Note: the PDK is modified. The flow below ran on IHP SG13G2 with a modified .lib file, in which the cells' delays, pin capacitances and power were randomly rescaled. The results are therefore not those of the original IHP SG13G2. The other PDK files (.lef, .gds, wire RC) are unchanged.

--- src/rtl/uart_command_sequencer_if.sv ---
// Signal bundle between the command sequencer, the UART parser/response path
// and the Wishbone slave side. The sequencer uses the master modport.
interface uart_command_sequencer_if;
  logic [31:0] in_command;
  logic [31:0] in_address;
  logic [31:0] in_data;
  logic        in_ready;

  logic        o_wbm_cyc;
  logic        o_wbm_stb;
  logic        o_wbm_we;
  logic [3:0]  o_wbm_sel;
  logic [31:0] o_wbm_adr;
  logic [31:0] o_wbm_dat;
  logic [31:0] i_wbm_dat;
  logic        i_wbm_ack;

  logic [31:0] out_status;
  logic [31:0] out_address;
  logic [31:0] out_data;
  logic        out_en;
  logic        out_ready;

  logic        o_busy;
  logic        o_overflow;

  modport master (
    input  in_command, in_address, in_data, in_ready,
    input  i_wbm_dat, i_wbm_ack, out_ready,
    output o_wbm_cyc, o_wbm_stb, o_wbm_we, o_wbm_sel, o_wbm_adr, o_wbm_dat,
    output out_status, out_address, out_data, out_en, o_busy, o_overflow
  );

  modport slave (
    output in_command, in_address, in_data, in_ready,
    output i_wbm_dat, i_wbm_ack, out_ready,
    input  o_wbm_cyc, o_wbm_stb, o_wbm_we, o_wbm_sel, o_wbm_adr, o_wbm_dat,
    input  out_status, out_address, out_data, out_en, o_busy, o_overflow
  );
endinterface

--- src/rtl/uart_command_sequencer.sv ---
// Queues parsed UART commands and runs them as Wishbone classic cycles,
// returning one response word per bus access over a valid/ready handshake.
module uart_command_sequencer #(
  parameter int FIFO_DEPTH     = 4,
  parameter int TIMEOUT_CYCLES = 1024
) (
  input logic                      clk,
  input logic                      rst,
  uart_command_sequencer_if.master bus
);
  localparam int PW = $clog2(FIFO_DEPTH);
  localparam int TW = $clog2(TIMEOUT_CYCLES) + 1;
  localparam logic [3:0]    OP_WRITE   = 4'h1;
  localparam logic [3:0]    OP_READ    = 4'h2;
  localparam logic [PW:0]   FIFO_FULL  = (PW + 1)'(FIFO_DEPTH);
  localparam logic [TW-1:0] TIMER_LAST = TW'(TIMEOUT_CYCLES - 1);

  typedef enum logic [1:0] {ST_IDLE, ST_BUS, ST_RESP} state_t;

  state_t state_q, state_d;

  // Entry layout: {opcode[3:0], address[31:0], data[31:0]}
  logic [67:0]   fifo_mem [FIFO_DEPTH];
  logic [67:0]   head;
  logic [PW-1:0] wr_ptr_q, wr_ptr_d, rd_ptr_q, rd_ptr_d;
  logic [PW:0]   count_q, count_d;
  logic          push, pop, drop;

  logic [3:0]    opcode_q, opcode_d;
  logic          illegal_q, illegal_d;
  logic          timeout_q, timeout_d;
  logic [31:0]   addr_q, addr_d;
  logic [31:0]   wdata_q, wdata_d;
  logic [15:0]   remain_q, remain_d;
  logic [TW-1:0] timer_q, timer_d;
  logic [31:0]   rdata_q, rdata_d;
  logic          overflow_q, overflow_d;

  logic [3:0]    head_op;
  logic          head_is_bus;
  logic          expired;
  logic          burst_more;

  assign head        = fifo_mem[rd_ptr_q];
  assign head_op     = head[67:64];
  assign head_is_bus = (head_op == OP_WRITE) || (head_op == OP_READ);
  assign expired     = (timer_q == TIMER_LAST);
  assign burst_more  = (opcode_q == OP_READ) && (remain_q != 16'd0) && !timeout_q;

  // A pop frees a slot in the same cycle, so a push while full still lands.
  always_comb begin
    pop      = (state_q == ST_IDLE) && (count_q != '0);
    push     = bus.in_ready && ((count_q != FIFO_FULL) || pop);
    drop     = bus.in_ready && (count_q == FIFO_FULL) && !pop;
    wr_ptr_d = push ? wr_ptr_q + 1'b1 : wr_ptr_q;
    rd_ptr_d = pop ? rd_ptr_q + 1'b1 : rd_ptr_q;
    count_d  = count_q;
    if (push && !pop) begin
      count_d = count_q + 1'b1;
    end else if (pop && !push) begin
      count_d = count_q - 1'b1;
    end
  end

  always_ff @(posedge clk) begin
    if (push) begin
      fifo_mem[wr_ptr_q] <= {bus.in_command[3:0], bus.in_address, bus.in_data};
    end
  end

  always_ff @(posedge clk) begin
    if (rst) begin
      state_q <= ST_IDLE;
    end else begin
      state_q <= state_d;
    end
  end

  always_comb begin
    state_d = state_q;
    case (state_q)
      ST_IDLE: if (pop) state_d = head_is_bus ? ST_BUS : ST_RESP;
      ST_BUS:  if (bus.i_wbm_ack || expired) state_d = ST_RESP;
      ST_RESP: if (bus.out_ready) state_d = burst_more ? ST_BUS : ST_IDLE;
      default: state_d = ST_IDLE;
    endcase
  end

  always_comb begin
    opcode_d   = opcode_q;
    illegal_d  = illegal_q;
    timeout_d  = timeout_q;
    addr_d     = addr_q;
    wdata_d    = wdata_q;
    remain_d   = remain_q;
    timer_d    = timer_q;
    rdata_d    = rdata_q;
    overflow_d = drop;
    case (state_q)
      ST_IDLE: begin
        if (pop) begin
          opcode_d  = head_op;
          illegal_d = (head_op > OP_READ);
          timeout_d = 1'b0;
          addr_d    = head[63:32];
          wdata_d   = head[31:0];
          remain_d  = ((head_op == OP_READ) && (head[15:0] != 16'd0)) ?
                      head[15:0] - 16'd1 : 16'd0;
          timer_d   = '0;
          rdata_d   = 32'd0;
        end
      end
      ST_BUS: begin
        // An ack on the expiring cycle wins over the timeout.
        if (bus.i_wbm_ack) begin
          rdata_d = (opcode_q == OP_WRITE) ? wdata_q : bus.i_wbm_dat;
        end else if (expired) begin
          timeout_d = 1'b1;
          rdata_d   = 32'd0;
        end else begin
          timer_d = timer_q + 1'b1;
        end
      end
      ST_RESP: begin
        if (bus.out_ready && burst_more) begin
          addr_d   = addr_q + 32'd1;
          remain_d = remain_q - 16'd1;
          timer_d  = '0;
        end
      end
      default: ;
    endcase
  end

  always_ff @(posedge clk) begin
    if (rst) begin
      wr_ptr_q   <= '0;
      rd_ptr_q   <= '0;
      count_q    <= '0;
      opcode_q   <= '0;
      illegal_q  <= 1'b0;
      timeout_q  <= 1'b0;
      addr_q     <= '0;
      wdata_q    <= '0;
      remain_q   <= '0;
      timer_q    <= '0;
      rdata_q    <= '0;
      overflow_q <= 1'b0;
    end else begin
      wr_ptr_q   <= wr_ptr_d;
      rd_ptr_q   <= rd_ptr_d;
      count_q    <= count_d;
      opcode_q   <= opcode_d;
      illegal_q  <= illegal_d;
      timeout_q  <= timeout_d;
      addr_q     <= addr_d;
      wdata_q    <= wdata_d;
      remain_q   <= remain_d;
      timer_q    <= timer_d;
      rdata_q    <= rdata_d;
      overflow_q <= overflow_d;
    end
  end

  always_comb begin
    bus.o_wbm_cyc   = (state_q == ST_BUS);
    bus.o_wbm_stb   = (state_q == ST_BUS);
    bus.o_wbm_we    = (state_q == ST_BUS) && (opcode_q == OP_WRITE);
    bus.o_wbm_sel   = (state_q == ST_BUS) ? 4'hF : 4'h0;
    bus.o_wbm_adr   = (state_q == ST_BUS) ? addr_q : 32'd0;
    bus.o_wbm_dat   = ((state_q == ST_BUS) && (opcode_q == OP_WRITE)) ? wdata_q : 32'd0;
    bus.out_en      = (state_q == ST_RESP);
    bus.out_status  = {remain_q, 10'd0, timeout_q, illegal_q, opcode_q};
    bus.out_address = addr_q;
    bus.out_data    = rdata_q;
    bus.o_busy      = (state_q != ST_IDLE) || (count_q != '0);
    bus.o_overflow  = overflow_q;
  end
endmodule

--- src/flat_wrapper.sv ---
// flat-port wrapper written by rule: the top's interface ports become plain ports
module uart_command_sequencer_flat 
#(
  parameter int FIFO_DEPTH     = 4,
  parameter int TIMEOUT_CYCLES = 1024
)
  (clk, rst, bus_in_command, bus_in_address, bus_in_data, bus_in_ready, bus_i_wbm_dat, bus_i_wbm_ack, bus_out_ready, bus_o_wbm_cyc, bus_o_wbm_stb, bus_o_wbm_we, bus_o_wbm_sel, bus_o_wbm_adr, bus_o_wbm_dat, bus_out_status, bus_out_address, bus_out_data, bus_out_en, bus_o_busy, bus_o_overflow);
  uart_command_sequencer_if bus_i ();
  input logic clk;
  input logic rst;
  input wire logic [$bits(bus_i.in_command)-1:0] bus_in_command;
  input wire logic [$bits(bus_i.in_address)-1:0] bus_in_address;
  input wire logic [$bits(bus_i.in_data)-1:0] bus_in_data;
  input wire logic [$bits(bus_i.in_ready)-1:0] bus_in_ready;
  input wire logic [$bits(bus_i.i_wbm_dat)-1:0] bus_i_wbm_dat;
  input wire logic [$bits(bus_i.i_wbm_ack)-1:0] bus_i_wbm_ack;
  input wire logic [$bits(bus_i.out_ready)-1:0] bus_out_ready;
  output wire logic [$bits(bus_i.o_wbm_cyc)-1:0] bus_o_wbm_cyc;
  output wire logic [$bits(bus_i.o_wbm_stb)-1:0] bus_o_wbm_stb;
  output wire logic [$bits(bus_i.o_wbm_we)-1:0] bus_o_wbm_we;
  output wire logic [$bits(bus_i.o_wbm_sel)-1:0] bus_o_wbm_sel;
  output wire logic [$bits(bus_i.o_wbm_adr)-1:0] bus_o_wbm_adr;
  output wire logic [$bits(bus_i.o_wbm_dat)-1:0] bus_o_wbm_dat;
  output wire logic [$bits(bus_i.out_status)-1:0] bus_out_status;
  output wire logic [$bits(bus_i.out_address)-1:0] bus_out_address;
  output wire logic [$bits(bus_i.out_data)-1:0] bus_out_data;
  output wire logic [$bits(bus_i.out_en)-1:0] bus_out_en;
  output wire logic [$bits(bus_i.o_busy)-1:0] bus_o_busy;
  output wire logic [$bits(bus_i.o_overflow)-1:0] bus_o_overflow;
  assign bus_i.in_command = bus_in_command;
  assign bus_i.in_address = bus_in_address;
  assign bus_i.in_data = bus_in_data;
  assign bus_i.in_ready = bus_in_ready;
  assign bus_i.i_wbm_dat = bus_i_wbm_dat;
  assign bus_i.i_wbm_ack = bus_i_wbm_ack;
  assign bus_i.out_ready = bus_out_ready;
  assign bus_o_wbm_cyc = bus_i.o_wbm_cyc;
  assign bus_o_wbm_stb = bus_i.o_wbm_stb;
  assign bus_o_wbm_we = bus_i.o_wbm_we;
  assign bus_o_wbm_sel = bus_i.o_wbm_sel;
  assign bus_o_wbm_adr = bus_i.o_wbm_adr;
  assign bus_o_wbm_dat = bus_i.o_wbm_dat;
  assign bus_out_status = bus_i.out_status;
  assign bus_out_address = bus_i.out_address;
  assign bus_out_data = bus_i.out_data;
  assign bus_out_en = bus_i.out_en;
  assign bus_o_busy = bus_i.o_busy;
  assign bus_o_overflow = bus_i.o_overflow;
  uart_command_sequencer #(.FIFO_DEPTH(FIFO_DEPTH), .TIMEOUT_CYCLES(TIMEOUT_CYCLES)) u_core (.clk(clk), .rst(rst), .bus(bus_i));
endmodule
--- config.mk ---
export PLATFORM = ihp-sg13g2
export DESIGN_NAME = uart_command_sequencer_flat
export DESIGN_NICKNAME = d
export VERILOG_FILES = /design/src/rtl/uart_command_sequencer_if.sv /design/src/rtl/uart_command_sequencer.sv /design/src/flat_wrapper.sv
export SDC_FILE = /design/constraint.sdc
export NUM_CORES = 1
export LEC_CHECK = 0
export CAP_MARGIN = 30
export CORE_MARGIN = 20
export CORE_UTILIZATION = 55
export DETAILED_ROUTE_END_ITERATION = 6
export DONT_BUFFER_PORTS = 1
export GPL_ROUTABILITY_DRIVEN = 0
export HOLD_SLACK_MARGIN = 0.03
export LIB_FILES = /design/modified/sg13g2_stdcell_typ_1p20V_25C.lib
export PLACE_DENSITY_LB_ADDON = 0.15
export SLEW_MARGIN = 25
export SYNTH_ARGS = -nofsm -noshare
export SYNTH_HDL_FRONTEND = slang
export SYNTH_SLANG_ARGS = --single-unit
--- constraint.sdc ---
create_clock -name clk -period 2.85 [get_ports clk]
set_input_delay 0.285 -clock clk [delete_from_list [all_inputs] [get_ports clk]]
set_output_delay 0.285 -clock clk [all_outputs]
set_load 0.05 [all_outputs]
--- ihp-sg13g2_excerpts/config.mk ---
# From ihp-sg13g2/config.mk (excerpt)
# The design's config.mk overrides what is set with ?=.
export DONT_USE_CELLS += \
sg13g2_lgcp_1 \
sg13g2_sighold \
sg13g2_slgcp_1 \
sg13g2_dfrbp_2
export IO_PLACER_V ?= Metal2
export IO_PLACER_H ?= Metal3
export CORE_MARGIN ?= 17.5
export PLACE_DENSITY ?= 0.65
export MIN_ROUTING_LAYER    ?= Metal2
export MAX_ROUTING_LAYER    ?= Metal5
--- ihp-sg13g2_excerpts/tech.lef ---
# From ihp-sg13g2/lef/sg13g2_tech.lef (excerpt)
LAYER Metal2
  TYPE ROUTING ;
  DIRECTION VERTICAL ;
  PITCH 0.48 ;
  WIDTH 0.20 ;
END Metal2
LAYER Metal3
  TYPE ROUTING ;
  DIRECTION HORIZONTAL ;
  PITCH 0.42 ;
  WIDTH 0.20 ;
END Metal3
LAYER Metal4
  TYPE ROUTING ;
  DIRECTION VERTICAL ;
  PITCH 0.48 ;
  WIDTH 0.20 ;
END Metal4
LAYER Metal5
  TYPE ROUTING ;
  DIRECTION HORIZONTAL ;
  PITCH 0.42 ;
  WIDTH 0.20 ;
END Metal5
# From ihp-sg13g2/lef/sg13g2_stdcell.lef (excerpt)
SITE CoreSite
  CLASS CORE ;
  SIZE 0.48 BY 3.78 ;
END CoreSite
--- ihp-sg13g2_excerpts/setRC.tcl ---
# From ihp-sg13g2/setRC.tcl (excerpt)
# kohm/um and pF/um, for estimates until the routed wires are extracted.
set_layer_rc -layer Metal2 -resistance 2.53519E-03 -capacitance 1.69121E-04
set_layer_rc -layer Metal3 -resistance 1.54329E-03 -capacitance 1.82832E-04
set_layer_rc -layer Metal4 -resistance 6.31424E-04 -capacitance 1.66454E-04
set_layer_rc -layer Metal5 -resistance 6.84051E-04 -capacitance 8.57431E-05
set_wire_rc -signal -resistance 2.07259E-03 -capacitance 1.73072E-04
set_wire_rc -clock -resistance 2.48603E-03 -capacitance 1.44812E-04
--- ihp-sg13g2_excerpts/modified/cells.lib ---
/* Modified .lib (not the original IHP SG13G2 values) */
/* An excerpt, not the whole library; the values are the modified ones that the flow read. It holds,
   for a selection of cell families, the type with the most instances after synthesis of run 1. Some
   cells of the worst setup path after layout of run 1 are included. Some of that path's arcs have
   their delay table, with only the index points near the path's slews and loads. Where several
   tables fit an arc's edges, the slowest sets its delay; tables that set no delay on this path are
   left out. Further tables are examples, with their first few index points only. Other cells,
   attributes and tables are omitted. */
/* /design/modified/sg13g2_stdcell_typ_1p20V_25C.lib (modified) */
library (sg13g2_stdcell_typ_1p20V_25C) {
  delay_model : table_lookup;
  capacitive_load_unit (1,pf);
  leakage_power_unit : "1pW";
  time_unit : "1ns";
  voltage_unit : "1V";
  input_threshold_pct_fall : 50;
  input_threshold_pct_rise : 50;
  nom_voltage : 1.2;
  output_threshold_pct_fall : 50;
  output_threshold_pct_rise : 50;
  slew_lower_threshold_pct_fall : 20;
  slew_lower_threshold_pct_rise : 20;
  slew_upper_threshold_pct_fall : 80;
  slew_upper_threshold_pct_rise : 80;
  power_lut_template (POWER_7x7ds1) {
    variable_1 : input_transition_time;
    variable_2 : total_output_net_capacitance;
  }
  lu_table_template (TIMING_DELAY_7x7ds1) {
    variable_1 : input_net_transition;
    variable_2 : total_output_net_capacitance;
  }
  power_lut_template (passive_POWER_7x1ds1) {
    variable_1 : input_transition_time;
  }
  cell (sg13g2_a21oi_1) {
    area : 9.072;
    cell_leakage_power : 202.624;
    pin (Y) {
      direction : "output";
      function : "!((A1*A2)+B1)";
      timing () {
        related_pin : "A2";
        timing_sense : negative_unate;
        timing_type : combinational;
        cell_fall (TIMING_DELAY_7x7ds1) {
          index_1 ("0.0186, 0.0966, 0.174");
          index_2 ("0.001, 0.0234");
          values ( \
            "0.0585934, 0.185246", \
            "0.0971838, 0.235281", \
            "0.122551, 0.278617" \
          );
        }
      }
      internal_power () {
        related_pin : "B1";
        rise_power (POWER_7x7ds1) {
          index_1 ("0.0186, 0.0966, 0.174");
          index_2 ("0.001, 0.0234");
          values ( \
            "0.00123468, 0.00148102", \
            "0.00120195, 0.00134401", \
            "0.00128673, 0.00130186" \
          );
        }
      }
    }
    pin (A1) {
      direction : "input";
      capacitance : 0.00322489;
    }
    pin (A2) {
      direction : "input";
      capacitance : 0.00326295;
    }
    pin (B1) {
      direction : "input";
      capacitance : 0.00307977;
    }
  }
  cell (sg13g2_and2_1) {
    area : 9.072;
    cell_leakage_power : 155.499;
    pin (X) {
      direction : "output";
      function : "(A*B)";
    }
    pin (A) {
      direction : "input";
      capacitance : 0.00300022;
    }
    pin (B) {
      direction : "input";
      capacitance : 0.00299262;
    }
  }
  cell (sg13g2_and3_2) {
    area : 12.7008;
    pin (X) {
      direction : "output";
      function : "(A*B*C)";
      timing () {
        related_pin : "B";
        timing_sense : positive_unate;
        timing_type : combinational;
        cell_rise (TIMING_DELAY_7x7ds1) {
          index_1 ("0.174, 0.3294");
          index_2 ("0.001, 0.0468");
          values ( \
            "0.192043, 0.289219", \
            "0.235403, 0.33638" \
          );
        }
      }
    }
    pin (A) {
      direction : "input";
      capacitance : 0.00301426;
    }
    pin (B) {
      direction : "input";
      capacitance : 0.00297827;
    }
    pin (C) {
      direction : "input";
      capacitance : 0.00298285;
    }
  }
  cell (sg13g2_buf_1) {
    area : 7.2576;
    cell_leakage_power : 120.246;
    pin (X) {
      direction : "output";
      function : "A";
    }
    pin (A) {
      direction : "input";
      capacitance : 0.00239919;
    }
  }
  cell (sg13g2_dfrbpq_1) {
    area : 48.9888;
    cell_leakage_power : 704.512;
    pin (Q) {
      direction : "output";
      function : "IQ";
      timing () {
        related_pin : "CLK";
        timing_sense : non_unate;
        timing_type : rising_edge;
        cell_rise (TIMING_DELAY_7x7ds1) {
          index_1 ("0.0186, 0.0966");
          index_2 ("0.0648, 0.108");
          values ( \
            "0.434397, 0.588606", \
            "0.483293, 0.637604" \
          );
        }
      }
    }
    pin (CLK) {
      direction : "input";
      capacitance : 0.00299125;
      internal_power () {
        rise_power (passive_POWER_7x1ds1) {
          index_1 ("0.0186, 0.0966, 0.174");
          values ( \
            "0.00916884, 0.00884821, 0.00887013" \
          );
        }
      }
    }
    pin (D) {
      direction : "input";
      capacitance : 0.00153319;
    }
    pin (RESET_B) {
      direction : "input";
      capacitance : 0.00549359;
    }
    ff (IQ,IQN) {
      clear : "RESET_B'";
      clocked_on : "CLK";
      next_state : "D";
    }
  }
  cell (sg13g2_dlygate4sd3_1) {
    area : 16.3296;
    pin (X) {
      direction : "output";
      function : "A";
      timing () {
        related_pin : "A";
        timing_sense : positive_unate;
        timing_type : combinational;
        cell_fall (TIMING_DELAY_7x7ds1) {
          index_1 ("0.0186, 0.0966");
          index_2 ("0.001, 0.0234");
          values ( \
            "0.477377, 0.581279", \
            "0.53476, 0.63863" \
          );
        }
      }
    }
    pin (A) {
      direction : "input";
      capacitance : 0.00159186;
    }
  }
  cell (sg13g2_inv_1) {
    area : 5.4432;
    cell_leakage_power : 61.7431;
    pin (Y) {
      direction : "output";
      function : "!(A)";
      timing () {
        related_pin : "A";
        timing_sense : negative_unate;
        timing_type : combinational;
        cell_rise (TIMING_DELAY_7x7ds1) {
          index_1 ("0.0186, 0.0966, 0.174");
          index_2 ("0.001, 0.0234");
          values ( \
            "0.0170687, 0.0704644", \
            "0.0330617, 0.105725", \
            "0.0410512, 0.133655" \
          );
        }
      }
    }
    pin (A) {
      direction : "input";
      capacitance : 0.00301082;
    }
  }
  cell (sg13g2_mux2_1) {
    area : 18.144;
    cell_leakage_power : 221.705;
    pin (X) {
      direction : "output";
      function : "(!S*A0)+(S*A1)";
      internal_power () {
        related_pin : "S";
        rise_power (POWER_7x7ds1) {
          index_1 ("0.0186, 0.0966");
          index_2 ("0.001, 0.0234");
          values ( \
            "0.00608144, 0.00633644", \
            "0.00602024, 0.00626231" \
          );
        }
      }
    }
    pin (A0) {
      direction : "input";
      capacitance : 0.00230786;
    }
    pin (A1) {
      direction : "input";
      capacitance : 0.00239423;
    }
    pin (S) {
      direction : "input";
      capacitance : 0.00419176;
    }
  }
  cell (sg13g2_mux4_1) {
    area : 38.1024;
    pin (X) {
      direction : "output";
      function : "(A0*(!S0*!S1))+(A1*(S0*!S1))+(A2*(!S0*S1))+(A3*(S0*S1))";
      timing () {
        related_pin : "S0";
        timing_sense : negative_unate;
        timing_type : combinational;
        when : "(A2 * !A3 * S1)";
        cell_fall (TIMING_DELAY_7x7ds1) {
          index_1 ("0.174, 0.3294");
          index_2 ("0.001, 0.0234, 0.039, 0.0648");
          values ( \
            "0.293444, 0.384652, 0.429734, 0.498276", \
            "0.335438, 0.42643, 0.47133, 0.539852" \
          );
        }
      }
    }
    pin (A0) {
      direction : "input";
      capacitance : 0.00230939;
    }
    pin (A1) {
      direction : "input";
      capacitance : 0.00229058;
    }
    pin (A2) {
      direction : "input";
      capacitance : 0.00230827;
    }
    pin (A3) {
      direction : "input";
      capacitance : 0.00235953;
    }
    pin (S0) {
      direction : "input";
      capacitance : 0.00684649;
    }
    pin (S1) {
      direction : "input";
      capacitance : 0.00416498;
    }
  }
  cell (sg13g2_nand2_1) {
    area : 7.2576;
    cell_leakage_power : 142.992;
    pin (Y) {
      direction : "output";
      function : "!(A*B)";
    }
    pin (A) {
      direction : "input";
      capacitance : 0.00369399;
    }
    pin (B) {
      direction : "input";
      capacitance : 0.00381199;
    }
  }
  cell (sg13g2_nand3_1) {
    area : 9.072;
    pin (Y) {
      direction : "output";
      function : "!(A*B*C)";
      timing () {
        related_pin : "B";
        timing_sense : negative_unate;
        timing_type : combinational;
        cell_fall (TIMING_DELAY_7x7ds1) {
          index_1 ("0.0186, 0.0966");
          index_2 ("0.001, 0.0234");
          values ( \
            "0.0693092, 0.245236", \
            "0.103091, 0.289985" \
          );
        }
      }
    }
    pin (A) {
      direction : "input";
      capacitance : 0.00368611;
    }
    pin (B) {
      direction : "input";
      capacitance : 0.00385215;
    }
    pin (C) {
      direction : "input";
      capacitance : 0.00381334;
    }
  }
  cell (sg13g2_nor2_1) {
    area : 7.2576;
    cell_leakage_power : 126.044;
    pin (Y) {
      direction : "output";
      function : "!(A+B)";
      timing () {
        related_pin : "B";
        timing_sense : negative_unate;
        timing_type : combinational;
        cell_rise (TIMING_DELAY_7x7ds1) {
          index_1 ("0.0186, 0.0966, 0.174, 0.3294");
          index_2 ("0.001, 0.0234");
          values ( \
            "0.0489123, 0.23168", \
            "0.0804793, 0.280399", \
            "0.0975304, 0.3263", \
            "0.120801, 0.406915" \
          );
        }
      }
    }
    pin (A) {
      direction : "input";
      capacitance : 0.00386166;
    }
    pin (B) {
      direction : "input";
      capacitance : 0.00370721;
    }
  }
  cell (sg13g2_o21ai_1) {
    area : 9.072;
    cell_leakage_power : 197.558;
    pin (Y) {
      direction : "output";
      function : "!((A1+A2)*B1)";
      timing () {
        related_pin : "A1";
        timing_sense : negative_unate;
        timing_type : combinational;
        cell_rise (TIMING_DELAY_7x7ds1) {
          index_1 ("0.0186, 0.0966");
          index_2 ("0.001, 0.0234, 0.039");
          values ( \
            "0.0895676, 0.29966, 0.443519", \
            "0.127767, 0.343083, 0.48732" \
          );
        }
      }
    }
    pin (A1) {
      direction : "input";
      capacitance : 0.00377614;
    }
    pin (A2) {
      direction : "input";
      capacitance : 0.00374147;
    }
    pin (B1) {
      direction : "input";
      capacitance : 0.00359479;
    }
  }
  cell (sg13g2_or2_1) {
    area : 9.072;
    cell_leakage_power : 211.407;
    pin (X) {
      direction : "output";
      function : "(A+B)";
      timing () {
        related_pin : "A";
        timing_sense : positive_unate;
        timing_type : combinational;
        cell_rise (TIMING_DELAY_7x7ds1) {
          index_1 ("0.0186, 0.0966, 0.174");
          index_2 ("0.001, 0.0234");
          values ( \
            "0.045657, 0.0990962", \
            "0.0757596, 0.129623", \
            "0.0951726, 0.14974" \
          );
        }
      }
    }
    pin (A) {
      direction : "input";
      capacitance : 0.00283906;
    }
    pin (B) {
      direction : "input";
      capacitance : 0.00264169;
    }
  }
  cell (sg13g2_tiehi) {
    area : 7.2576;
    cell_leakage_power : 106.261;
    pin (L_HI) {
      direction : "output";
      function : "1";
    }
  }
  cell (sg13g2_xnor2_1) {
    area : 14.5152;
    cell_leakage_power : 311.627;
    pin (Y) {
      direction : "output";
      function : "!(A^B)";
      timing () {
        related_pin : "A";
        timing_sense : non_unate;
        timing_type : combinational;
        cell_rise (TIMING_DELAY_7x7ds1) {
          index_1 ("0.0186, 0.0966");
          index_2 ("0.001, 0.0234");
          values ( \
            "0.0592917, 0.203192", \
            "0.0893122, 0.238255" \
          );
        }
      }
    }
    pin (A) {
      direction : "input";
      capacitance : 0.00652128;
    }
    pin (B) {
      direction : "input";
      capacitance : 0.00590244;
    }
  }
}
Results with the modified .lib:
# After elaboration in Yosys (flattened, before gate mapping)

Memory sizes are Yosys's and may differ from the RTL's. A register that Yosys moved wholly into a read port is not among the register bits.
Cells that the tools add are included.

ROM bits: 0
Logic and storage cells: 109
Output and inout bits: 170
RAM bits: 272
Memories kept: 1
Bits in latches: 0
Bits in registers: 139
Bits of input ports: 133

Memories:

| memory          | depth | bits a word | rd ports | clocked after Yosys merged registers in | write ports | line                         | text |
|---|---|---|---|---|---|---|---|
| u_core.fifo_mem | 4     | 68          | 1        | 1                                       | 1           | uart_command_sequencer.sv:23 | `logic [67:0] fifo_mem [FIFO_DEPTH];` |

Reductions and logical operators: 33
Shift operators: 0
Mux-type cells: 36
Order comparisons: 1
Multiply operators: 0
Bitwise logic cells: 0
Equal/unequal tests: 17
$add $sub $neg: 8
Div/mod/pow operators: 0

Operators with widths:

| kind                                                   | number |
|---|---|
| 2-to-1 mux 32 bit                                      | 8 |
| one-hot mux 32 bit (2 select lines)                    | 2 |
| 2-to-1 mux 16 bit                                      | 3 |
| 2-to-1 mux 11 bit                                      | 4 |
| one-hot mux 11 bit (3 select lines)                    | 1 |
| adder 32 x 1 -> 32 bit (second input constant)         | 1 |
| one-hot mux 16 bit (2 select lines)                    | 1 |
| nonzero test 16 bit                                    | 2 |
| subtractor 16 x 1 -> 16 bit (second input constant)    | 2 |
| 2-to-1 mux 2 bit                                       | 6 |
| adder 11 x 1 -> 11 bit (second input constant)         | 1 |
| == test 11 x 10 -> 1 bit (second input constant)       | 1 |
| logical AND 1 bit                                      | 11 |
| AND reduction 3 bit                                    | 3 |
| == test 4 x 1 -> 1 bit (second input constant)         | 2 |
| == test 4 x 2 -> 1 bit (second input constant)         | 2 |
| inequality test 2 x 1 -> 1 bit (second input constant) | 4 |
| nonzero test 2 bit                                     | 4 |
| 2-to-1 mux 1 bit                                       | 6 |
| 2-to-1 mux 3 bit                                       | 2 |
| inequality test 2 bit (second input constant)          | 3 |
| one-hot mux 2 bit (3 select lines)                     | 1 |
| nonzero test 3 bit                                     | 2 |
| AND reduction 5 bit                                    | 1 |
| other kinds (16)                                       | 22 |

# Logic depth before layout (Yosys ltp)

Gate-level depths: netlist of run 1.

Depth in word-level cells: 8
Gate-level depth with buffers: 12
Mapped depth without buffers: 7

# Worst setup path before layout of run 1

Ideal clock, no wire load.

Path type: register -> register
Start: register u_core.addr_q[2], in the netlist u_core.bus.out_address[2]
End: register u_core.addr_q[31], in the netlist u_core.bus.out_address[31]
Setup slack: 0.643 ns
Stages on the path, launching flop included: 10
Library setup time: 0.192 ns
Data required time: 2.658 ns
Arrival time: 2.015 ns
Buffers on the path: 3
Clock period less this slack: 2.207 ns
Path through: dfrbpq_1 buf_8 and4_1 buf_8 nand4_1 buf_4 nor4_2 and4_1 o21ai_1 a221oi_1

Longest elaborated chain between the ends: 3

RTL lines:

| element                             | line                          | text |
|---|---|---|
| start: declaration                  | uart_command_sequencer.sv:32  | `logic [31:0] addr_q, addr_d;` |
| start signal: assignment            | uart_command_sequencer.sv:156 | `addr_q <= addr_d;` |
| adder 32 x 1 -> 32 bit              | uart_command_sequencer.sv:126 | `addr_d = addr_q + 32'd1;` |
| 2-to-1 mux 32 bit                   | uart_command_sequencer.sv:125 | `if (bus.out_ready && burst_more) begin` |
| one-hot mux 32 bit (2 select lines) | uart_command_sequencer.sv:99  | `case (state_q)` |

No other way between the ends. The select of a mux whose other input is x is not followed.
A chain may end at the register's enable or synchronous reset.

# Cells and area after synthesis of run 1, for the excerpt's cell types

Instances and area:

| library cell                  | number | area of all instances (µm²) |
|---|---|---|
| dfrbpq_1                      | 413    | 20,232.4 |
| mux2_1                        | 273    | 4,953.3 |
| nand2_1                       | 169    | 1,226.5 |
| a21oi_1                       | 146    | 1,324.5 |
| buf_1                         | 85     | 616.9 |
| and2_1                        | 79     | 716.7 |
| nor2_1                        | 74     | 537.1 |
| mux4_1                        | 68     | 2,591.0 |
| o21ai_1                       | 61     | 553.4 |
| nand3_1                       | 46     | 417.3 |
| inv_1                         | 28     | 152.4 |
| xnor2_1                       | 11     | 159.7 |
| or2_1                         | 10     | 90.7 |
| and3_2                        | 3      | 38.1 |
| tiehi                         | 1      | 7.3 |
| types not in the excerpt (25) | 335    | 4,362.7 |
| all cells                     | 1,802  | 37,979.9 |

# Cell delays on the worst setup path of the routed design of run 1

Extracted parasitics: loads include the wires, and delays are computed at the effective capacitance, not at the whole load.

Path type: register -> register
Launch clock arrival: 0.4925 ns

Arc by arc:

| library cell  | timing arc | edge in and out | wire delay to the input (ns) | input transition (ns) | fanout | output load (pF) | cell delay (ns) | output arrival (ns) |
|---|---|---|---|---|---|---|---|---|
| dfrbpq_1      | CLK -> Q   | rise -> rise    | 0.0000                       | 0.0380                | 8      | 0.0736           | 0.4769          | 0.9694 |
| buf_1         | A -> X     | rise -> rise    | 0.0018                       | 0.3882                | 5      | 0.0530           | 0.3902          | 1.3614 |
| mux4_1        | S0 -> X    | rise -> fall    | 0.0004                       | 0.2940                | 5      | 0.0339           | 0.4468          | 1.8087 |
| nor2_1        | B -> Y     | fall -> rise    | 0.0006                       | 0.1490                | 3      | 0.0129           | 0.2087          | 2.0180 |
| and3_2        | B -> X     | rise -> rise    | 0.0001                       | 0.1904                | 4      | 0.0183           | 0.2335          | 2.2516 |
| nand3_1       | B -> Y     | rise -> fall    | 0.0002                       | 0.0767                | 1      | 0.0043           | 0.1216          | 2.3733 |
| nand3_1       | C -> Y     | fall -> rise    | 0.0000                       | 0.0873                | 1      | 0.0079           | 0.1060          | 2.4794 |
| a21oi_1       | A2 -> Y    | rise -> fall    | 0.0002                       | 0.0836                | 1      | 0.0026           | 0.1006          | 2.5802 |
| dlygate4sd3_1 | A -> X     | fall -> fall    | 0.0000                       | 0.0704                | 1      | 0.0020           | 0.5202          | 3.1004 |

Arrival time: 3.1005 ns
Data required time: 3.1956 ns
Setup slack: 0.0952 ns

Results with the modified .lib:
==> flow_summary.yaml, run 1 <==
drt:
  drtIter0Drc: 743
  routed_wl_um: 76700
  ant_nets: 0
  drc: 0
  num_vias: 14501
  dr.pass1.iters: 5
  drt-wirelength-per-cell_um: 31.9
  routed_via_density: 6.03
logic_synthesis:
  ys_types: 40
  ys_ff_latch: 413
  synth_area_mm2: 0.0380
  synth_cells: 1802
  ys_warn_count: 1
  avgSynthCellArea_um2: 21.1
  synthFlopType: "dfrbpq_1"
  yosysTopAreaCellShare: 0.533
  synth_top_area_cell: "dfrbpq_1"
  synthTopCellsByArea: "dfrbpq_1 53%, mux2_1 13%, mux4_1 6.8%"
  ys_seq_area_frac: 0.533
clock_tree:
  cts_made_buffers: 61
  cts.clk_slew.worst_paths_ns: 0.04
  cts_sinks: 413
  clk_path_buf_depth: 3
  htree_num_levels: 3
  insertion_delay_ns: 0.50
  cts_tree: "done"
  cts_root_buffer: "buf_8"
finish:
  nets: 2536
  syn2layout_area_growth_pct: 17.9
  final_cell_mix: "413 x dfrbpq_1, 413 x tiehi, 273 x mux2_1"
  antenna_cells: 0
  final_layout_size_suffix_gt1_frac: 0.0561
  fill_cells: 3028
critical_path:
  cp.arrival_ns: 3.10
  cp_cell_sequence: "buf_1 -> mux4_1 -> nor2_1 -> and3_2 -> nand3_1 -> nand3_1 -> a21oi_1 -> dlygate4sd3_1"
  path_delay_family: "buffers and inverters"
  path_max_fanout: 8
  required_ns: 3.20
  critPathKind: "flip-flop to flip-flop"
  cp_common_cell: "nand3_1"
  critPathLaunchType: "flip-flop"
  max_stage_delay_ns: 0.52
  end_kind: "flip-flop"
  critPathSlowestCell: "dlygate4sd3_1"
  critPathBufInv: 2
sta:
  slew_headroom: 0.744
  max_freq_ghz: 0.363
  rsz0062_at_grt: "false"
  drv_fanout: 0
  drv_slew: 0
  hold_viol: 0
  skew_ns: 0.0138
  layout_setup_ws_ns: 0.0952
  finalSetupTns_ns: 0
  tightest_slew_ns: 0.643
  finalCriticalPeriod_ns: 2.75
  setup_violations: 0
  finalCritPeriodShare: 0.967
placement:
  place_ws_ns: 0.220
  dpl.hpwl_um: 58900
  io_buffers: 0
floorplan:
  start_util: 0.563
  die_area_mm2: 0.0917
  die_y_um: 303
  die_x_um: 303
  taps: 0
  placementRows: 68
  coreArea_mm2: 0.0675
  ioPinCount: 303
grt:
  grt_max_degree: 88
  grt_overflow_total: 0
  grt_pass1_wl_um: 114000
  grt_pass1_vias: 15040
  grt_usage: 0.106
  antenna_found_initial: 0
flow_run:
  max-cap-violations: 0
run_status:
  status: "finished clean"
pwr:
  p_leak_nw: 2860
  peakVddDrop_mv: 7.69
  power.density_mw_per_mm2: 387
hold_path:
  hp-class: "input pin to flip-flop"
metrics by stage:
| stage | area (µm²) | total power [W] | hold slack (ns) | util | std cells |
|---|---|---|---|---|---|
| finish | 44800 | 0.0173 | 0.0844 | 0.664 | 2406 |
| CTS | 44600 | 0.0174 | 0.0408 | 0.661 | 2389 |
| global placement | 40100 | 0.0130 | 0.382 | 0.594 | 2217 |
| global route | 44800 | 0.0181 | 0.0462 | 0.664 | 2406 |
| floorplan | 41000 | 0.0122 | 0.370 | - | 2223 |
| detailed placement | 40100 | 0.0131 | 0.384 | 0.594 | 2217 |
layer usage:
metal / wire length (µm) / track usage / up-vias
Metal5: 31 / 0 / -
Metal4: 1880 / 0.000231 / 8
Metal3: 35400 / 0.177 / 308
Metal2: 39400 / 0.254 / 6716
Metal1: - / - / 7469
area by class of cell:
cell class,count,area (µm²),share of cell area
sequential,413,20200,0.452
tie,423,3070,0.0685
timing repair buffer,329,3480,0.0777
clock buffer,66,2780,0.0620
inverter,28,152,0.00340
multi-input combinational,1147,15100,0.337
worst paths after layout:
kind | to | slack, ns | cells after the start | from
setup / recovery | u_core.remain_q[15]$_SDFFE_PP0P_ | 0.1 | 8 | flip-flop
hold / removal | u_core.bus.out_data[5]$_SDFFE_PP0P_ | 0.08 | 3 | bus_i_wbm_dat[5]
setup reg to reg | u_core.remain_q[15]$_SDFFE_PP0P_ | 0.1 | 8 | flip-flop
hold reg to reg | u_core.fifo_mem[2][51]$_DFFE_PP_ | 0.40 | 1 | u_core.fifo_mem[2][51]$_DFFE_PP_
sequential cells by signal (all words and copies together), names as in the netlist, 3 cells and up, named ones only:
name / cells
u_core.count_q: 3
u_core.remain_q: 16
u_core.opcode_q: 4
u_core.fifo_mem: 272
u_core.bus.out_address: 32
u_core.timer_q: 11
u_core.wdata_q: 32
u_core.bus.out_data: 32
logic make-up (layout without fill, tap and decap cells):
group | after synthesis | after routing | share of synthesized area
simple gates | 507 | 507 | 0.117
flops | 413 | 413 | 0.533
mux | 341 | 341 | 0.199
compound gates | 283 | 283 | 0.0744
buf+inv | 240 | 423 | 0.0705
xor+xnor | 16 | 16 | 0.00611
other cells | 2 | 423 | 0.000382
where the power goes:
part | switching, W | internal, W
Sequential | 0.000744 | 0.00819
Clock | 0.00175 | 0.00238
Combinational | 0.00277 | 0.00150
Total | 0.00526 | 0.0121
worst register-to-register path, stage by stage, from the launching register on:
cell and delay [ns]:
dfrbpq_1 0.48, buf_1 0.39, mux4_1 0.45, nor2_1 0.21, and3_2 0.23, nand3_1 0.12
nand3_1 0.11, a21oi_1 0.10, dlygate4sd3_1 0.52
cell usage after synthesis (4+ instances only):
library cell,count
nand3b_1,7
nor4_1,7
nor3_1,25
a21oi_2,4
nand2b_1,31
inv_1,28
buf_1,85
and4_1,10
and2_1,79
a21o_1,37
or2_1,10
xor2_1,5
nor2b_1,8
nor4_2,4
buf_8,30
mux4_1,68
dfrbpq_1,413
buf_2,55
and3_1,4
or3_1,6
a221oi_1,11
nor3_2,8
a22oi_1,24
or4_1,4
a21oi_1,146
xnor2_1,11
nand3_1,46
nor2_1,74
mux2_1,273
nand4_1,7
o21ai_1,61
buf_4,39
nand2_1,169
repair_timing:
action / in CTS / in global routing
resized for setup: 0 / 18
endpoints found under the setup margin: 0 / 32
hold endpoints to repair: 396 / 0
hold buffers: 106 / 0
setup buffers: 0 / 2
(Power assumes the default switching activity.)
==> inputs of run 2 (changes only) <==
- ABC_AREA: not set -> 1
Results with the modified .lib:
==> flow_summary.yaml, run 2 <==
run_status:
  status: "complete, but fails checks"
  violations: "hold timing, fanout limit, setup timing"
finish:
  largest_register_ffs: 272
  nets: 3546
  design_area_mm2: 0.0491
  final_cell_mix: "566 x o21ai_1, 434 x nand2_1, 413 x tiehi"
  final_layout_size_suffix_gt1_frac: 0.0703
  mostFrequentLayoutCell: "o21ai_1"
  antenna_cells: 0
  instances_no_fill: 3416
  top_register: "u_core.fifo_mem"
  fill_cells: 3130
  syn2layout_area_growth_pct: 27.9
drt:
  route.layer.metal2.wl_um: 44600
  routed_wl_um: 84600
  drt-wirelength-per-cell_um: 24.8
  wl_metal4_um: 2600
  drc: 0
  dr.pass1.iters: 7
  wl_metal3_um: 37400
  ant_nets: 0
  drtIter0Drc: 997
  num_vias: 19000
  routed_via_density: 5.56
sta:
  slew_headroom: 0.524
  max_freq_ghz: 0.330
  drv_fanout: 1
  finalCriticalPeriod_ns: 3.03
  setup_violations: 56
  drv_slew: 0
  skew_ns: 0.0121
  tightest_slew_ns: 1.19
  hold_viol: 3
  hold_ws_ns: -0.0265
  finalCritPeriodShare: 1.06
  rsz0062_at_grt: "true"
  layout_setup_ws_ns: -0.181
clock_tree:
  cts_sinks: 413
  cts_made_buffers: 61
  insertion_delay_ns: 0.50
  cts_root_buffer: "buf_8"
  clk_path_buf_depth: 3
  cts_tree: "done"
  cts.clk_slew.worst_paths_ns: 0.04
  htree_num_levels: 3
floorplan:
  placementRows: 69
  coreArea_mm2: 0.0689
  die_x_um: 304
  die_area_mm2: 0.0925
  die_y_um: 304
  start_util: 0.558
  taps: 0
  ioPinCount: 303
pwr:
  p_sw_w: 0.00836
  seqPwrFrac: 0.468
  switching_share: 0.371
  p_leak_nw: 2580
  p_int_w: 0.0142
  combPwrFrac: 0.348
  peakVddDrop_mv: 9.94
  clockPowerShare: 0.184
  power.density_mw_per_mm2: 459
critical_path:
  cp.arrival_ns: 3.36
  end_kind: "flip-flop"
  required_ns: 3.18
  path_max_fanout: 3
  critPathKind: "flip-flop to flip-flop"
  critPathLaunchType: "flip-flop"
logic_synthesis:
  synth_most_common_cell: "o21ai_1"
  ys_seq_area_frac: 0.527
  synthFlopType: "dfrbpq_1"
  synth_top_area_cell: "dfrbpq_1"
  ys_ff_latch: 413
  synth_cells: 2561
  synthTopCellsByArea: "dfrbpq_1 53%, o21ai_1 13%, nand2_1 8.4%"
  avgSynthCellArea_um2: 15.0
  synth_area_mm2: 0.0384
  ys_types: 35
  ys_warn_count: 1
  synthTopCellsByCount: "566 x o21ai_1, 442 x nand2_1, 413 x dfrbpq_1, 318 x inv_1, 217 x a21oi_1"
  yosysTopAreaCellShare: 0.527
grt:
  grt_pass1_vias: 18586
  grt_pass1_wl_um: 128000
  grt_overflow_total: 0
  grt_max_degree: 78
  antenna_found_initial: 0
  grt_usage: 0.115
flow_run:
  max-cap-violations: 0
placement:
  io_buffers: 0
  dpl.hpwl_um: 63500
  place_ws_ns: -0.167
  dpl_cell_area_mm2: 0.0430
  dp.cells: 3135
hold_path:
  hp-class: "input pin to flip-flop"
run 2: path summary, 6_finish.rpt:
| check | depth (start not counted) | slack [ns] | startpoint | endpoint |
|---|---|---|---|---|
| hold reg to reg | 2 | 0.40 | u_core.fifo_mem[0][63]$_DFFE_PP_ | u_core.fifo_mem[0][63]$_DFFE_PP_ |
| setup / recovery | 24 | -0.18 | u_core.remain_q[0]$_SDFFE_PP0P_ | u_core.remain_q[10]$_SDFFE_PP0P_ |
| setup reg to reg | 24 | -0.18 | u_core.remain_q[0]$_SDFFE_PP0P_ | u_core.remain_q[10]$_SDFFE_PP0P_ |
| hold / removal | 3 | -0.03 | rst | u_core.wdata_q[18]$_SDFFE_PP0P_ |
run 2: logic make-up (layout without fill, tap and decap cells):
logic type	count (synthesis)	in the layout	share of synthesized area
other cells	2	423	0.000378
xor+xnor	36	36	0.0136
buf+inv	546	980	0.0986
mux	41	41	0.0194
flops	413	413	0.527
compound gates	820	820	0.197
simple gates	703	703	0.144
run 2: cell type report:
| class | instances | area (µm²) | share of cell area |
|---|---|---|---|
| repair buffers | 591 | 6790 | 0.138 |
| inverters | 323 | 1790 | 0.0363 |
| tie cells | 423 | 3070 | 0.0625 |
| multi-input cells | 1600 | 14500 | 0.294 |
| flip-flops and latches | 413 | 20200 | 0.412 |
| clock buffers | 66 | 2780 | 0.0565 |
run 2: power groups by stage:
| stage | clock network (W) | logic (W) | registers, W |
|---|---|---|---|
| 2_1_floorplan | 0 | 0.00451 | 0.0106 |
| 3_3_place_gp | 0 | 0.00636 | 0.0105 |
| 3_5_place_dp | 0 | 0.00658 | 0.0106 |
| 4_1_cts | 0.00416 | 0.00735 | 0.0105 |
| 5_1_grt | 0.00436 | 0.00871 | 0.0107 |
| 6_report | 0.00414 | 0.00785 | 0.0105 |
run 2: stage by stage:
step                power, W  setup TNS (ns)  hold WS (ns)   util
CTS                   0.0220          -0.168        -0.120  0.701
floorplan             0.0151           -8.66         0.365      -
finish                0.0225           -3.57       -0.0265  0.713
global placement      0.0169          -0.657         0.365  0.625
detailed placement    0.0172           -3.23         0.385  0.625
global route          0.0238          -15.08        0.0323  0.713
run 2: what timing repair did:
action | CTS | global route
gates cloned | 0 | 0
pin swaps | 12 | 33
endpoints found under the hold margin | 344 | 35
resized for setup | 27 | 50
hold buffers | 101 | 24
setup buffers | 74 | 21
setup endpoints to repair | 65 | 135
run 2: per-layer routing:
| metal | up-vias | track usage | share of wire |
|---|---|---|---|
| Metal1 | 9897 | - | - |
| Metal5 | - | 0 | 0.000024 |
| Metal2 | 8658 | 0.283 | 0.53 |
| Metal3 | 443 | 0.183 | 0.44 |
| Metal4 | 2 | 0.00285 | 0.031 |
run 2: worst max-delay path, stage by stage, from the launching register on:
cell      delay (ns)
dfrbpq_2        0.25
inv_2           0.04
nand3_1         0.17
nor2_2          0.20
nand2_2         0.12
or2_1           0.11
nor2_2          0.12
nand2_2         0.09
or2_1           0.11
nor2_2          0.10
buf_1           0.13
buf_1           0.10
buf_1           0.09
buf_1           0.09
buf_1           0.09
buf_1           0.10
buf_1           0.09
buf_1           0.09
buf_1           0.08
buf_1           0.09
buf_1           0.09
buf_1           0.11
xnor2_1         0.12
a21oi_1         0.15
a21oi_2         0.13
==> inputs of run 3 (changes only) <==
- CTS_BUF_LIST: not set -> sg13g2_buf_4 sg13g2_buf_8
Results with the modified .lib:
==> flow_summary.yaml, run 3 (synthesized netlist as in run 2, its figures left out) <==
run_status:
  status: "complete, but fails checks"
  violations: "fanout limit, setup timing"
critical_path:
  worst-r2r-setup-slack_ns: -0.24
  critPathKind: "flip-flop to flip-flop"
  path_max_fanout: 8
  cp.depth: 22
  critPathSlowestCell: "dfrbpq_2"
  critPathBufInv: 3
  required_ns: 3.15
  critPathLaunchType: "flip-flop"
  path_delay_family: "simple AND/OR/NAND/NOR gates"
  cp_cell_sequence: "buf_8 -> a21oi_2 -> a22oi_1 -> buf_2 -> nor2_2 -> nand2_2 -> nor2_2 -> nand2_2 -> nor2_2 -> nand2_2 -> nor2_2 -> nand2_2 -> nor2_2 -> nand2_2 -> nor2_2 -> nand2_2 -> or2_1 -> or2_1 -> or2_2 -> buf_8 -> nand3_1 -> a21oi_2"
  end_kind: "flip-flop"
  r2r_cells: 22
  crit_end: "u_core.remain_q[7]$_SDFFE_PP0P_"
  worst_r2r_endpoint: "u_core.remain_q[7]$_SDFFE_PP0P_"
  max_stage_delay_ns: 0.33
  cp.arrival_ns: 3.39
pwr:
  p_sw_w: 0.00812
  clockPowerShare: 0.133
  combPwrFrac: 0.369
  power.density_mw_per_mm2: 446
  p_total_w: 0.0211
  peakVddDrop_mv: 9.60
  seqPwrFrac: 0.498
  p_leak_nw: 2700
  p_int_w: 0.0130
  switching_share: 0.385
floorplan:
  die_y_um: 304
  start_util: 0.558
  die_area_mm2: 0.0925
  ioPinCount: 303
  coreArea_mm2: 0.0689
  taps: 0
  placementRows: 69
  die_x_um: 304
clock_tree:
  cts_root_buffer: "buf_8"
  cts.clk_slew.worst_paths_ns: 0.05
  cts_tree: "done"
  clk_path_buf_depth: 3
  cts_made_buffers: 61
  cts_sinks: 413
  htree_num_levels: 3
  insertion_delay_ns: 0.47
sta:
  hold_ws_ns: 0.0956
  finalCritPeriodShare: 1.08
  skew_ns: 0.0195
  drv_fanout: 3
  finalCriticalPeriod_ns: 3.09
  finalSetupTns_ns: -6.92
  hold_viol: 0
  tightest_slew_ns: 0.960
  layout_setup_ws_ns: -0.242
  setup_violations: 58
  drv_slew: 0
  max_freq_ghz: 0.323
  rsz0062_at_grt: "true"
  slew_headroom: 0.617
placement:
  dpl.hpwl_um: 63500
  io_buffers: 0
grt:
  grt_max_degree: 78
  antenna_found_initial: 0
  grt_usage: 0.114
  grt_pass1_vias: 18485
  grt_overflow_total: 0
  grt_pass1_wl_um: 127000
flow_run:
  max-cap-violations: 0
drt:
  drt-wirelength-per-cell_um: 24.7
  routed_wl_um: 83500
  drtIter0Drc: 947
  num_vias: 18883
  drc: 0
  dr.pass1.iters: 5
  ant_nets: 0
  routed_via_density: 5.58
finish:
  final_layout_size_suffix_gt1_frac: 0.0730
  nets: 3513
  mostFrequentLayoutCell: "o21ai_1"
  largest_register_ffs: 272
  top_register: "u_core.fifo_mem"
  ff_latch_area_mm2: 0.0202
  fill_cells: 3332
  final_cell_mix: "566 x o21ai_1, 434 x nand2_1, 413 x tiehi"
  syn2layout_area_growth_pct: 23.4
  antenna_cells: 0
  multi_input_area_mm2: 0.0145
  fin_util: 0.688
hold_path:
  hp-class: "input pin to flip-flop"
-- run 3: cell count changes in the layout (fill, tap and decap cells not counted), moves of 4 or more --
cell / change
nor2_1: -4
buf_8: +59
nor2_2: +4
buf_16: -56
buf_1: +4
dlygate4sd3_1: -40
-- run 3: area by class of cell --
class                           count  area share
Multi-Input combinational cell   1600       0.305
Timing Repair Buffer              558       0.132
Sequential cell                   413       0.427
Inverter                          323      0.0377
Tie cell                          423      0.0648
Clock buffer                       66      0.0329
-- run 3: per-layer routing --
metal / wire length [µm] / part of all wire / vias up / GRT usage
Metal5: 8 / 0.000096 / - / 0
Metal4: 3090 / 0.037 / 4 / 0.00312
Metal1: - / - / 9819 / -
Metal2: 43200 / 0.52 / 8567 / 0.279
Metal3: 37200 / 0.45 / 493 / 0.182
-- run 3: timing repair --
item | CTS | global route
endpoints found under the hold margin | 294 | 27
hold buffers | 79 | 6
pin swaps | 16 | 36
setup endpoints to repair | 63 | 123
gates resized for setup | 39 | 50
setup buffers | 86 | 23
-- run 3: worst min path at each step --
stage,slack [ns],from,cells past startpoint,to
floorplan,0.36,u_core.fifo_mem[0][42]$_DFFE_PP_,2,u_core.fifo_mem[0][42]$_DFFE_PP_
global placement,0.36,u_core.bus.out_address[4]$_SDFFE_PP0P_,2,u_core.bus.out_address[4]$_SDFFE_PP0P_
detailed placement,0.38,u_core.fifo_mem[0][42]$_DFFE_PP_,2,u_core.fifo_mem[0][42]$_DFFE_PP_
CTS,-0.08,rst,1,u_core.bus.out_data[8]$_SDFFE_PP0P_
global route,0.05,bus_i_wbm_dat[24],3,u_core.bus.out_data[24]$_SDFFE_PP0P_
finish,0.1,bus_out_ready,3,u_core.state_q[1]$_SDFFE_PP0P_
-- run 3: power groups by stage --
stage / sequential (W) / combinational (W) / clock (W)
6_report: 0.0105 / 0.00780 / 0.00281
5_1_grt: 0.0107 / 0.00865 / 0.00303
4_1_cts: 0.0105 / 0.00733 / 0.00283
3_5_place_dp: 0.0106 / 0.00658 / 0
3_3_place_gp: 0.0105 / 0.00636 / 0
2_1_floorplan: 0.0106 / 0.00451 / 0
-- run 3: stage by stage --
stage               std cells  setup WS [ns]  area, µm²
finish                   3383         -0.242      47400
global route             3383         -0.449      47400
CTS                      3365        -0.0383      46900
detailed placement       3135         -0.167      43000
global placement         3135        -0.0526      43000
floorplan                2982         -0.195      41500
-- run 3: worst register-to-register path: stages, from the launching register on --
cell	delay, ns
dfrbpq_2	0.33
buf_8	0.16
a21oi_2	0.09
a22oi_1	0.13
buf_2	0.15
nor2_2	0.14
nand2_2	0.12
nor2_2	0.14
nand2_2	0.11
nor2_2	0.12
nand2_2	0.11
nor2_2	0.12
nand2_2	0.12
nor2_2	0.13
nand2_2	0.11
nor2_2	0.12
nand2_2	0.09
or2_1	0.10
or2_1	0.09
or2_2	0.14
buf_8	0.14
nand3_1	0.08
a21oi_2	0.10
